[config.mk]
export PLATFORM = asap7
export DESIGN_NAME = if_id_decode_stage
export DESIGN_NICKNAME = d
export VERILOG_FILES = /design/src/rtl/if_id_decode_stage_pkg.sv /design/src/rtl/if_id_decode_stage_predecode.sv /design/src/rtl/if_id_decode_stage.sv
export SDC_FILE = /design/constraint.sdc
export NUM_CORES = 1
export LEC_CHECK = 0
export BUFFER_PORTS_ARGS = -buffer_cell BUFx2_ASAP7_75t_R
export CAP_MARGIN = 20
export CORE_MARGIN = 1
export CORE_UTILIZATION = 47
export CORNER = WC
export DETAILED_ROUTE_END_ITERATION = 8
export PLACE_DENSITY_LB_ADDON = 0.1
export SYNTH_ARGS = -nofsm -noshare
export SYNTH_HDL_FRONTEND = slang
export SYNTH_SLANG_ARGS = --single-unit
export TNS_END_PERCENT = 20
[constraint.sdc]
# times in ps, capacitances in fF
create_clock -name clk -period 578 [get_ports clk]
set_clock_uncertainty 5 [all_clocks]
set_input_delay 115.6 -clock clk [delete_from_list [all_inputs] [get_ports clk]]
set_output_delay 115.6 -clock clk [all_outputs]
set_load 1 [all_outputs]
[src/rtl/if_id_decode_stage_pkg.sv]
// rv_pkg: shared RV32I front-end definitions.
//   imm_sel_e   : ImmGen immediate-format select
//   OP_*        : base opcodes recognised by the pre-decoder
//   id_entry_t  : one decoded IF->ID entry as held in the stage registers
//   ENTRY_RST   : reset image of an entry (no immediate, not illegal)
package rv_pkg;

  localparam int unsigned PC_W = 32;

  typedef enum logic [2:0] {
    IMM_S    = 3'd0,
    IMM_I    = 3'd1,
    IMM_B    = 3'd2,
    IMM_J    = 3'd3,
    IMM_U    = 3'd4,
    IMM_NONE = 3'd7
  } imm_sel_e;

  localparam logic [6:0] OP_LOAD   = 7'b0000011;
  localparam logic [6:0] OP_IMM    = 7'b0010011;
  localparam logic [6:0] OP_JALR   = 7'b1100111;
  localparam logic [6:0] OP_STORE  = 7'b0100011;
  localparam logic [6:0] OP_BRANCH = 7'b1100011;
  localparam logic [6:0] OP_JAL    = 7'b1101111;
  localparam logic [6:0] OP_LUI    = 7'b0110111;
  localparam logic [6:0] OP_AUIPC  = 7'b0010111;
  localparam logic [6:0] OP_REG    = 7'b0110011;
  localparam logic [6:0] OP_FENCE  = 7'b0001111;
  localparam logic [6:0] OP_SYSTEM = 7'b1110011;

  typedef struct packed {
    logic [PC_W-1:0] pc;
    logic [24:0]     imm_field;
    imm_sel_e        imm_sel;
    logic [4:0]      rs1;
    logic [4:0]      rs2;
    logic [4:0]      rd;
    logic [6:0]      opcode;
    logic            illegal;
  } id_entry_t;

  localparam id_entry_t ENTRY_RST = '{
    pc:        '0,
    imm_field: '0,
    imm_sel:   IMM_NONE,
    rs1:       '0,
    rs2:       '0,
    rd:        '0,
    opcode:    '0,
    illegal:   1'b0
  };

endpackage

[src/rtl/if_id_decode_stage_predecode.sv]
// rv_predecode: combinational RV32I pre-decoder.
//   inst       in   32  instruction word
//   imm_field  out  25  inst[31:7], raw ImmGen operand
//   imm_sel    out  3   immediate format for ImmGen
//   rs1/rs2/rd out  5   register specifiers
//   opcode     out  7   inst[6:0]
//   illegal    out  1   opcode not in the supported RV32I base set
module rv_predecode
  import rv_pkg::*;
(
  input  logic [31:0] inst,
  output logic [24:0] imm_field,
  output imm_sel_e    imm_sel,
  output logic [4:0]  rs1,
  output logic [4:0]  rs2,
  output logic [4:0]  rd,
  output logic [6:0]  opcode,
  output logic        illegal
);

  assign imm_field = inst[31:7];
  assign rs1       = inst[19:15];
  assign rs2       = inst[24:20];
  assign rd        = inst[11:7];
  assign opcode    = inst[6:0];

  // Every listed opcode ends in 2'b11, so a compressed/invalid low pair
  // always falls through to the default arm and is flagged illegal.
  always_comb begin
    imm_sel = IMM_NONE;
    illegal = 1'b0;
    case (inst[6:0])
      OP_LOAD, OP_IMM, OP_JALR:   imm_sel = IMM_I;
      OP_STORE:                   imm_sel = IMM_S;
      OP_BRANCH:                  imm_sel = IMM_B;
      OP_JAL:                     imm_sel = IMM_J;
      OP_LUI, OP_AUIPC:           imm_sel = IMM_U;
      OP_REG, OP_FENCE, OP_SYSTEM: imm_sel = IMM_NONE;
      default:                    illegal = 1'b1;
    endcase
  end

endmodule

[src/rtl/if_id_decode_stage.sv]
// if_id_decode_stage: IF->ID pipeline stage with a 2-entry skid buffer.
//   clk, rst       clock, synchronous active-high reset
//   if_valid/if_ready, if_pc, if_inst   fetch-side handshake and payload
//   flush          kill all held entries (redirect)
//   id_valid/id_ready                   EX-side handshake
//   id_pc, id_imm_field, id_imm_sel, id_rs1, id_rs2, id_rd,
//   id_opcode, id_illegal               pre-decoded output entry
// Main register M drives the outputs; skid register S catches an accept
// that arrives while M is stalled. if_ready is registered as !S.valid.
module if_id_decode_stage
  import rv_pkg::*;
#(
  parameter int unsigned XLEN = 32,
  parameter int unsigned ILEN = 32
) (
  input  logic            clk,
  input  logic            rst,
  input  logic            if_valid,
  output logic            if_ready,
  input  logic [XLEN-1:0] if_pc,
  input  logic [ILEN-1:0] if_inst,
  input  logic            flush,
  output logic            id_valid,
  input  logic            id_ready,
  output logic [XLEN-1:0] id_pc,
  output logic [24:0]     id_imm_field,
  output logic [2:0]      id_imm_sel,
  output logic [4:0]      id_rs1,
  output logic [4:0]      id_rs2,
  output logic [4:0]      id_rd,
  output logic [6:0]      id_opcode,
  output logic            id_illegal
);

  id_entry_t in_entry;
  id_entry_t m_q, m_d;
  id_entry_t s_q, s_d;
  logic      m_v_q, m_v_d;
  logic      s_v_q, s_v_d;
  logic      rdy_q;
  logic      accept;
  logic      retire;

  logic [24:0] dec_imm_field;
  imm_sel_e    dec_imm_sel;
  logic [4:0]  dec_rs1;
  logic [4:0]  dec_rs2;
  logic [4:0]  dec_rd;
  logic [6:0]  dec_opcode;
  logic        dec_illegal;

  rv_predecode u_predecode (
    .inst      (if_inst),
    .imm_field (dec_imm_field),
    .imm_sel   (dec_imm_sel),
    .rs1       (dec_rs1),
    .rs2       (dec_rs2),
    .rd        (dec_rd),
    .opcode    (dec_opcode),
    .illegal   (dec_illegal)
  );

  always_comb begin
    in_entry           = ENTRY_RST;
    in_entry.pc        = if_pc;
    in_entry.imm_field = dec_imm_field;
    in_entry.imm_sel   = dec_imm_sel;
    in_entry.rs1       = dec_rs1;
    in_entry.rs2       = dec_rs2;
    in_entry.rd        = dec_rd;
    in_entry.opcode    = dec_opcode;
    in_entry.illegal   = dec_illegal;
  end

  assign accept = if_valid && rdy_q;
  assign retire = m_v_q && id_ready;

  // With S valid, rdy_q is low, so the "S refills from input" arm below is
  // unreachable in practice; it is kept so occupancy stays correct if the
  // ready policy is ever relaxed.
  always_comb begin
    m_d   = m_q;
    s_d   = s_q;
    m_v_d = m_v_q;
    s_v_d = s_v_q;
    if (flush) begin
      m_v_d = 1'b0;
      s_v_d = 1'b0;
    end else if (!m_v_q || retire) begin
      if (s_v_q) begin
        m_d   = s_q;
        m_v_d = 1'b1;
        s_v_d = accept;
        if (accept) begin
          s_d = in_entry;
        end
      end else if (accept) begin
        m_d   = in_entry;
        m_v_d = 1'b1;
      end else begin
        m_v_d = 1'b0;
      end
    end else if (accept) begin
      s_d   = in_entry;
      s_v_d = 1'b1;
    end
  end

  always_ff @(posedge clk) begin
    if (rst) begin
      m_q   <= ENTRY_RST;
      s_q   <= ENTRY_RST;
      m_v_q <= 1'b0;
      s_v_q <= 1'b0;
      rdy_q <= 1'b0;
    end else begin
      m_q   <= m_d;
      s_q   <= s_d;
      m_v_q <= m_v_d;
      s_v_q <= s_v_d;
      rdy_q <= !s_v_d;
    end
  end

  assign if_ready     = rdy_q;
  assign id_valid     = m_v_q;
  assign id_pc        = m_q.pc;
  assign id_imm_field = m_q.imm_field;
  assign id_imm_sel   = m_q.imm_sel;
  assign id_rs1       = m_q.rs1;
  assign id_rs2       = m_q.rs2;
  assign id_rd        = m_q.rd;
  assign id_opcode    = m_q.opcode;
  assign id_illegal   = m_q.illegal;

endmodule
==> metrics.md, run 1 <==
| Metric | Value |
|---|---|
| Largest fanout on the critical path | `67` |
| Share of cells above drive strength 1 | `0.4418` |
| Kind of cell adding the most delay to the critical path | `buffers and inverters` |
| I/O pin count | `about 150` |
| Sequential Area | `40.56 µm²` |
| Placed cell areas | `103.1 µm²` |
| Cells after Synth | `742` |
| Die Span X | `16.51 µm` |
| Setup Viol. Count Final | `0` |
| Yosys top cell area share | `0.4097` |
| Maximum buffer depth of the clock tree | `2` |
| Fin area | `109.2 µm²` |
| Cell taking the most area after synthesis | `DFFHQNx1` |
| Mapped Nets | `811` |
| Status | `finished clean` |
| Comb pwr share | `0.085` |
| Place WS | `84.30 ps` |
| Post-DP HPWL | `1242 µm` |
| Fraction of the mapped netlist area in simple logic gates | `0.1516` |
| Crit Path Class | `reg -> reg` |
| First-pass GRT wire length | `a little over 3000 µm` |
| Final hold viol count | `0` |
| Number of port buffers | `between 150 and 200` |
| CP bufs+invs | `2` |
| Placer Congestion | `0.5407` |
| Area Growth Syn to Fin | `10.42%` |
| Clk sinks | `139` |
| Register-to-register setup slack | `74 ps` |
| Fill count | `1,103` |
| Maximum vdd drop | `1.934 mV` |
| Wire per inst | `2.139 µm` |
| Area of the multi-input gates | `43.33 µm²` |
| Clock Latency Late Sink | `127 ps` |
| Hold Path Class | `in -> reg` |
| CP max stage delay | `between 100 and 150 ps` |
| Initial DRC count | `147` |
| Vias in the first global route | `6,333` |
| Wl on M2 | `787 µm` |
| Hold Buf Count CTS | `0` |
| Post-synthesis register bit count | `about 140` |
| Crit path cell chain | `BUFx6f, BUFx5, NAND2x1, OA211x2, AOI211x1` |
| Worst EP arrival | `590 ps` |
| Sequential power share | `0.439` |
| CTS clk-pin slew, worst paths | `24 ps` |
| DR WL M3 | `892 µm` |
| Die area | `272.5 µm²` |
| Share of synthesized cell area in full adder, half adder and majority cells | `0` |
| Leakage power | `between 1000 and 1500 nW` |
| Largest net degree at the start of global routing | `75` |
| CP required | `664 ps` |
| Tmin final | `~500 ps` |
| Net count reported at finish | `856` |
| Post-synthesis xor/xnor area fraction | `0` |
| RSZ-0062 raised after global routing | `false` |
| DR vias | `roughly 6,400` |
| Setup TNS | `0 ps` |
| Post-CTS setup repair buffer count | `0` |
| Final Cycle Share | `0.8721` |
| ANT nets after route | `0` |
| Switching Fraction | `0.2273` |
| Top_reg_cell synth | `DFFHQNx1` |
| Post-route worst setup slack | `73.92 ps` |
| CTS tree | `built` |
| Max-cap violations | `0` |
| Post-synth top cells | `DFFHQNx1 (139), OA211x2 (131), NAND2x1 (128)` |
| Top-count cell post-synth | `DFFHQNx1` |
| Remaining Overflow, GRT | `0` |
| Avg Vias per Cell | `7.117` |
| Diode count | `0` |
| Cell Int Power | `between 0.4 and 0.5 mW` |
| Synth Warn # | `1` |
| Die H | `roughly 17 µm` |
| Achievable Freq | `1984 MHz` |
| DRT Pass-1 Iters | `4` |
| Cell Rows | `53` |
| Critical path endpoint category | `flop` |
| Max_slew headroom | `0.3209` |
| Num CTS Buffers | `17` |
| Measured slew at the worst slew-check pin | `217.3 ps` |
| Switch Pwr | `around 0.12 mW` |
| Top post-synthesis cells by area | `DFFHQNx1 (41%), OA211x2 (15%), AOI211x1 (11%)` |
| Routed M4 length | `175 µm` |
| DRC violations left | `0` |
| Pwr Density | `around 5000 mW/mm²` |
| Complex-gate fraction of the synthesized area | `0.2863` |
| Core area | `207.1 µm²` |
| Initial Util | `0.4778` |
| Synth unique cells | `22` |
| Post-synthesis sequential area ratio | `0.4097` |
| Total track usage | `0.08652` |
| Final Max Slew Viols | `0` |
| Root Buffer | `BUFx4` |
| Startpoint types | `flop` |
| DRT Wirelength | `1936 µm` |
| Cell Area, Synth | `98.94 µm²` |
| Clock Power Share | `0.475` |
| PostCTS Resize Cnt | `0` |
| Slowest-stage cell, CP | `BUFx5` |
| H-tree levels | `4` |
| Largest family of logic cells by synthesized area | `compound AO/OA/AOI/OAI gates` |
| Ys async rst share | `0` |
| Synth Area per Inst | `0.1333 µm²` |
[metrics by stage]
stage / hold slack [ps] / power (mW) / utilization / instances
after floorplan: 77.47 / 0.2743 / - / 742
final: 28.53 / 0.5416 / 0.5275 / 905
after global routing: 23.36 / 0.5546 / 0.5275 / 905
after detailed placement: 79.62 / 0.2922 / 0.4980 / 874
after global placement: 80.09 / 0.2919 / 0.4980 / 874
after CTS: 25.84 / 0.5440 / 0.5275 / 905
[tightest hold or removal path, cell delays in order]
cell and delay, ps:
BUFx2 27, OR3x1 25, INVx1 11
[layout make-up]
cell class | count | area share
clock inverters | 9 | 0.007340
repair buffers | 166 | 0.1148
inverters | 82 | 0.03296
flip-flops and latches | 139 | 0.3713
multi-input cells | 381 | 0.3966
clock buffers | 22 | 0.04871
well taps | 106 | 0.02829
[cell families (layout without fill, tap and decap cells)]
kind of cell / after synthesis / in the layout
AOI/OAI and AO/OA: 212 / 212
buffers and inverters: 222 / 279
DFF: 139 / 139
and+or+nand+nor: 169 / 169
[final timing paths]
check / end / depth (start not counted) / start
max reg2reg: id_pc[11] / 5 / s_v_q
max: id_pc[11] / 5 / s_v_q
min: id_valid / 3 / flush
min reg2reg: id_opcode[5] / 1 / id_opcode[5]
[cell usage in the layout (no fill, tap or decap), drive strengths merged]
cell type,instances
OA21,5
AND4,2
AND2,6
AO21,9
NOR2,2
OR2,11
INV,91
AOI211,65
OR5,1
AO221,1
BUF,188
OR3,11
OR4,6
DFFHQN,139
AO211,1
NAND2,128
AND3,1
NOR3,1
OA211,131
[sequential cells by signal, summed over array words and instances, names as in the netlist]
name,flops
id_opcode,7
id_illegal,1
if_ready,1
id_valid,1
id_imm_sel,3
s_v_q,1
s_q,68
id_imm_field,25
id_pc,32
[layer usage]
layer | track usage | up-vias | share of wire
M2 | 0.1948 | 3502 | 0.41
M7 | 0 | - | 0
M5 | 0.02963 | 0 | 0.041
M6 | 0 | 0 | 0
M1 | - | 2547 | -
M4 | 0.03605 | 84 | 0.090
M3 | 0.1643 | 308 | 0.46
[power groups by stage]
stage | logic [mW] | clock network [mW] | registers (mW)
2_1_floorplan | 0.0294 | 0 | 0.245
3_3_place_gp | 0.0465 | 0 | 0.245
3_5_place_dp | 0.0468 | 0 | 0.245
4_1_cts | 0.0470 | 0.259 | 0.238
5_1_grt | 0.0492 | 0.267 | 0.238
6_report | 0.0463 | 0.257 | 0.238
Power figures use the tool's default switching activity.
==> run 2: changes to the inputs <==
--- a/config.mk
+++ b/config.mk
@@ -7,6 +7,8 @@
 export LEC_CHECK = 0
 export BUFFER_PORTS_ARGS = -buffer_cell BUFx2_ASAP7_75t_R
 export CAP_MARGIN = 20
+export CELL_PAD_IN_SITES_DETAIL_PLACEMENT = 0
+export CELL_PAD_IN_SITES_GLOBAL_PLACEMENT = 1
 export CORE_MARGIN = 1
 export CORE_UTILIZATION = 47
 export CORNER = WC
==> run 2 against run 1 <==
  * Cell count increased by 0.33%
  * Worst hold slack improved by 1.8 ps
  * Clock-buffer cell count grew 5
  * Power is 5.1% lower
  * Critical path depth unchanged
  * Die area did not move
  * Clock power is 11% lower
  * Critical path type unchanged
==> metrics.md, run 2 (synthesis results as in run 1) <==
| Metric | Value |
|---|---|
| Status | `finished clean` |
| Placer Congestion | `0.5300` |
| Die Span X | `roughly 17 µm` |
| Share of cells above drive strength 1 | `0.4439` |
| Avg Vias per Cell | `7.051` |
| Total track usage | `0.08693` |
| DR WL M3 | `just under 900 µm` |
| Die area | `272.5 µm²` |
| Hold path start | `flush` |
| Setup TNS | `0 ps` |
| Post-DP HPWL | `1256 µm` |
| Final Cycle Share | `0.8736` |
| Core area | `207.1 µm²` |
| Initial DRC count | `100` |
| Hold Path Class | `in -> reg` |
| Root Buffer | `BUFx4` |
| Crit Path Class | `reg -> reg` |
| Cells after DPL | `about 880` |
| DRT Wirelength | `about 1900 µm` |
| Wl on M2 | `approximately 770 µm` |
| Routed M4 length | `approximately 190 µm` |
| Final hold viol count | `0` |
| Hold depth | `3` |
| Hold Buf Count CTS | `0` |
| Leakage power | `~1400 nW` |
| Clk sinks | `about 140` |
| Place WS | `72.99 ps` |
| First-pass GRT wire length | `around 3000 µm` |
| Cell Rows | `53` |
| Uppermost layer routed | `M5` |
| Power consumption | `just over 0.5 mW` |
| PostCTS Resize Cnt | `0` |
| H-tree levels | `4` |
| Initial Util | `0.4778` |
| Post-CTS setup repair buffer count | `0` |
| Num CTS Buffers | `17` |
| Clock Latency Late Sink | `between 100 and 150 ps` |
| Crit Reg-Reg Startpoint | `s_v_q` |
| Area Growth Syn to Fin | `9.843%` |
| Max-cap violations | `0` |
| Setup Viol. Count Final | `0` |
| Hold path endpoint | `id_valid` |
| CP required | `662 ps` |
| Achievable Freq | `1980 MHz` |
| Tmin final | `505.0 ps` |
| Max_slew headroom | `0.08942` |
| DR vias | `6,402` |
| FF-to-FF path depth | `5` |
| CTS tree | `built` |
| Worst EP arrival | `589 ps` |
| Wire per inst | `roughly 2.1 µm` |
| Post-route worst setup slack | `73.04 ps` |
| Number of port buffers | `around 150` |
| Measured slew at the worst slew-check pin | `between 200 and 300 ps` |
| Final cell count without fillers | `approximately 900` |
| Pwr Density | `4728 mW/mm²` |
| Maximum vdd drop | `1.811 mV` |
| Remaining Overflow, GRT | `0` |
| RSZ-0062 raised after global routing | `false` |
| Largest net degree at the start of global routing | `approximately 110` |
| Max reg flops | `68` |
| Largest fanout on the critical path | `106` |
| Most common cell after layout, fill and taps aside | `BUFx2` |
| Final Max Slew Viols | `0` |
| ANT nets after route | `0` |
| DRC violations left | `0` |
| Vias in the first global route | `6,397` |
| Most flops, register | `s_q` |
| DRT Pass-1 Iters | `4` |
| Commonest cells after routing, fill and taps aside | `BUFx2 (164), DFFHQNx1 (138), OA211x2 (131)` |
| Maximum buffer depth of the clock tree | `2` |
| I/O pin count | `154` |
| Die H | `16.51 µm` |
| Startpoint types | `flop` |
| Diode count | `0` |
| Worst R2R End | `id_imm_field[18]` |
| CTS clk-pin slew, worst paths | `21 ps` |
| Critical path endpoint category | `flop` |
| Net count reported at finish | `860` |
| Register-to-register setup slack | `73 ps` |
[run 2: changes by cell type in the layout (fill, tap and decap cells not counted)]
cell / previous run / this run
BUFx2: 157 / 164
BUFx10: 17 / 21
BUFx3: 1 / 5
BUFx5: 4 / 0
BUFx24: 4 / 1
INVx3: 5 / 3
INVx5: 2 / 0
INVx6: 2 / 0
BUFx4f: 0 / 1
[run 2: how the worst max path moves through the flow]
stage	from	slack, ps	cells past startpoint	endpoint
2_1_floorplan	id_ready	153	8	s_q[0]
3_3_place_gp	id_ready	80	7	s_q[9]
3_5_place_dp	id_ready	73	7	s_q[80]
4_1_cts	s_v_q	70	5	id_imm_field[18]
5_1_grt	s_v_q	53	5	id_imm_field[18]
6_report	s_v_q	73	5	id_imm_field[18]
[run 2: metrics by stage]
stage                     hold slack [ps]  cell area, µm²  utilization
after floorplan                     77.47           98.94            -
after global placement              80.10           103.3       0.4988
after detailed placement            79.75           103.3       0.4988
after CTS                           26.27           108.7       0.5248
after global routing                24.53           108.7       0.5248
final                               30.34           108.7       0.5248
[run 2: worst max-delay path: stages, from the launching register on]
cell	delay, ps
DFFHQNx3	97
BUFx6f	102
BUFx2	132
NAND2x1	26
OA211x2	61
AOI211x1	24
[run 2: metal layers]
| metal | GRT usage | vias to the layer above |
|---|---|---|
| M1 | - | 2554 |
| M2 | 0.1957 | 3425 |
| M3 | 0.1638 | 340 |
| M4 | 0.03679 | 83 |
| M5 | 0.03115 | 0 |
| M6 | 0 | 0 |
| M7 | 0 | - |
[run 2: power breakdown]
group	total [mW]	switching, mW	leakage (nW)	internal, mW
Combinational	0.0463	0.0235	944	0.0218
Clock	0.229	0.0843	109	0.145
Sequential	0.238	0.00418	365	0.234
Total	0.514	0.112	1420	0.400
[run 2: cell type report]
| type | instances | area [µm²] |
|---|---|---|
| clock buffers | 27 | 5.161 |
| clock inverters | 3 | 0.2187 |
| fillers | 1109 | 98.42 |
| inverters | 82 | 3.601 |
| multi-input cells | 381 | 43.33 |
| flip-flops and latches | 139 | 40.56 |
| well taps | 106 | 3.091 |
| repair buffers | 170 | 12.71 |
==> run 3: changes to the inputs <==
--- a/config.mk
+++ b/config.mk
@@ -13,7 +13,7 @@
 export CORE_UTILIZATION = 47
 export CORNER = WC
 export DETAILED_ROUTE_END_ITERATION = 8
-export PLACE_DENSITY_LB_ADDON = 0.1
+export PLACE_DENSITY = 0.83
 export SYNTH_ARGS = -nofsm -noshare
 export SYNTH_HDL_FRONTEND = slang
 export SYNTH_SLANG_ARGS = --single-unit
==> constraint.sdc (replaced) <==
# times in ps, capacitances in fF
create_clock -name clk -period 578 [get_ports clk]
set_clock_uncertainty 5 [all_clocks]
set_input_delay 28.9 -clock clk [delete_from_list [all_inputs] [get_ports clk]]
set_output_delay 28.9 -clock clk [all_outputs]
set_load 1 [all_outputs]
==> run 3 against run 2 <==
  * Power is 5.4% higher
  * Core utilization is 5.3 points higher
  * Maximum frequency fell by 6.2%
  * Non-clock buffer count up 142
  * Sequential share of layout area fell by 3.4 points
==> metrics.md, run 3 (synthesis results as in run 1) <==
| Metric | Value |
|---|---|
| Status | `finished clean` |
| Crit Path Class | `reg -> reg` |
| Largest net degree at the start of global routing | `101` |
| CTS tree | `built` |
| Final Max Slew Viols | `0` |
| Maximum buffer depth of the clock tree | `2` |
| CTS clk-pin slew, worst paths | `23 ps` |
| Initial Util | `0.4778` |
| ANT nets after route | `0` |
| Cell Rows | `53` |
| Remaining Overflow, GRT | `0` |
| Startpoint types | `flop` |
| Share of cells above drive strength 1 | `0.5285` |
| Placed cell areas | `103.2 µm²` |
| Root Buffer | `BUFx4` |
| Clk sinks | `139` |
| Most flops, register | `s_q` |
| First-pass GRT wire length | `between 3000 and 4000 µm` |
| Setup Viol. Count Final | `0` |
| Critical path endpoint category | `flop` |
| Avg Vias per Cell | `6.805` |
| Pwr Density | `4527 mW/mm²` |
| PostCTS Resize Cnt | `0` |
| Commonest cells after routing, fill and taps aside | `BUFx2 (305), DFFHQNx1 (138), OA211x2 (131)` |
| Clock Latency Late Sink | `around 120 ps` |
| Maximum vdd drop | `roughly 1.8 mV` |
| Worst hold margin | `6.263 ps` |
| Post-DP HPWL | `between 1000 and 1500 µm` |
| Fin area | `119.6 µm²` |
| Worst EP arrival | `622 ps` |
| Total track usage | `0.09079` |
| DRC violations left | `0` |
| RSZ-0062 raised after global routing | `false` |
| Largest fanout on the critical path | `100` |
| Core area | `207.1 µm²` |
| Final hold viol count | `0` |
| Wire per inst | `1.923 µm` |
| Diode count | `0` |
| I/O pin count | `~150` |
| Fill count | `around 1,100` |
| CP required | `662 ps` |
| Die area | `approximately 270 µm²` |
| Net count reported at finish | `1,002` |
| Achievable Freq | `1857 MHz` |
| Initial DRC count | `118` |
| Die Span X | `16.51 µm` |
| Most common cell after layout, fill and taps aside | `BUFx2` |
| Area Growth Syn to Fin | `20.91%` |
| Power consumption | `0.5416 mW` |
| Num CTS Buffers | `17` |
| Place WS | `approximately 47 ps` |
| DRT Wirelength | `approximately 2000 µm` |
| Setup TNS | `0 ps` |
| DRT Pass-1 Iters | `4` |
| Placer Congestion | `0.5364` |
| Number of port buffers | `153` |
| Post-CTS setup repair buffer count | `0` |
| Final Cycle Share | `0.9319` |
| Die H | `16.51 µm` |
| DR vias | `about 7,000` |
| Sequential Area | `40.56 µm²` |
| Hold Buf Count CTS | `137` |
| Max reg flops | `68` |
| Hold Path Class | `in -> reg` |
| Leakage power | `around 1600 nW` |
| H-tree levels | `4` |
| Measured slew at the worst slew-check pin | `301.6 ps` |
| Max_slew headroom | `0.05756` |
| Post-route worst setup slack | `~39 ps` |
| Area of the multi-input gates | `approximately 43 µm²` |
| Max-cap violations | `0` |
| Vias in the first global route | `7,080` |
| Tmin final | `538.6 ps` |
==> run 3: cell count changes in the layout (fill, tap and decap cells not counted), sizes merged <==
cell  previous run  this run
BUF            197       343
INV             85        83
==> run 3: final timing paths <==
path	start	end	slack [ps]	cells past startpoint
hold reg to reg	id_imm_field[17]	id_imm_field[17]	80	1
setup reg to reg	s_v_q	id_pc[23]	39	5
hold / removal	if_inst[31]	s_q[50]	6	4
setup / recovery	s_v_q	id_pc[23]	39	5
==> run 3: layer usage <==
metal | GRT usage | wire length (µm) | vias to the layer above
M1 | - | - | 2840
M2 | 0.2040 | 787 | 3807
M3 | 0.1785 | 960 | 426
M4 | 0.03268 | 207 | 86
M5 | 0.02872 | 68 | 0
M6 | 0 | 0 | 0
M7 | 0 | 0 | -
==> run 3: cell type report <==
cell class	count	area share
Sequential cell	139	0.3391
Timing Repair Buffer	312	0.1939
Tap cell	106	0.02584
Clock inverter	1	0.0006094
Multi-Input combinational cell	381	0.3622
Inverter	82	0.03010
Clock buffer	31	0.04826
==> run 3: worst max-delay path: stages, from the launching register on <==
cell	delay [ps]
DFFHQNx3	95
BUFx5	124
BUFx2	150
NAND2x1	28
OA211x2	63
AOI211x1	26
==> run 3: report_power, final <==
| part | internal, mW | switching, mW | total, mW |
|---|---|---|---|
| Combinational | 0.0314 | 0.0269 | 0.0593 |
| Clock | 0.159 | 0.0846 | 0.244 |
| Sequential | 0.234 | 0.00425 | 0.238 |
==> run 3: through the flow <==
stage | instances | util
after floorplan | 742 | -
after global placement | 875 | 0.4984
after detailed placement | 875 | 0.4984
after CTS | 1044 | 0.5748
after global routing | 1052 | 0.5777
final | 1052 | 0.5777
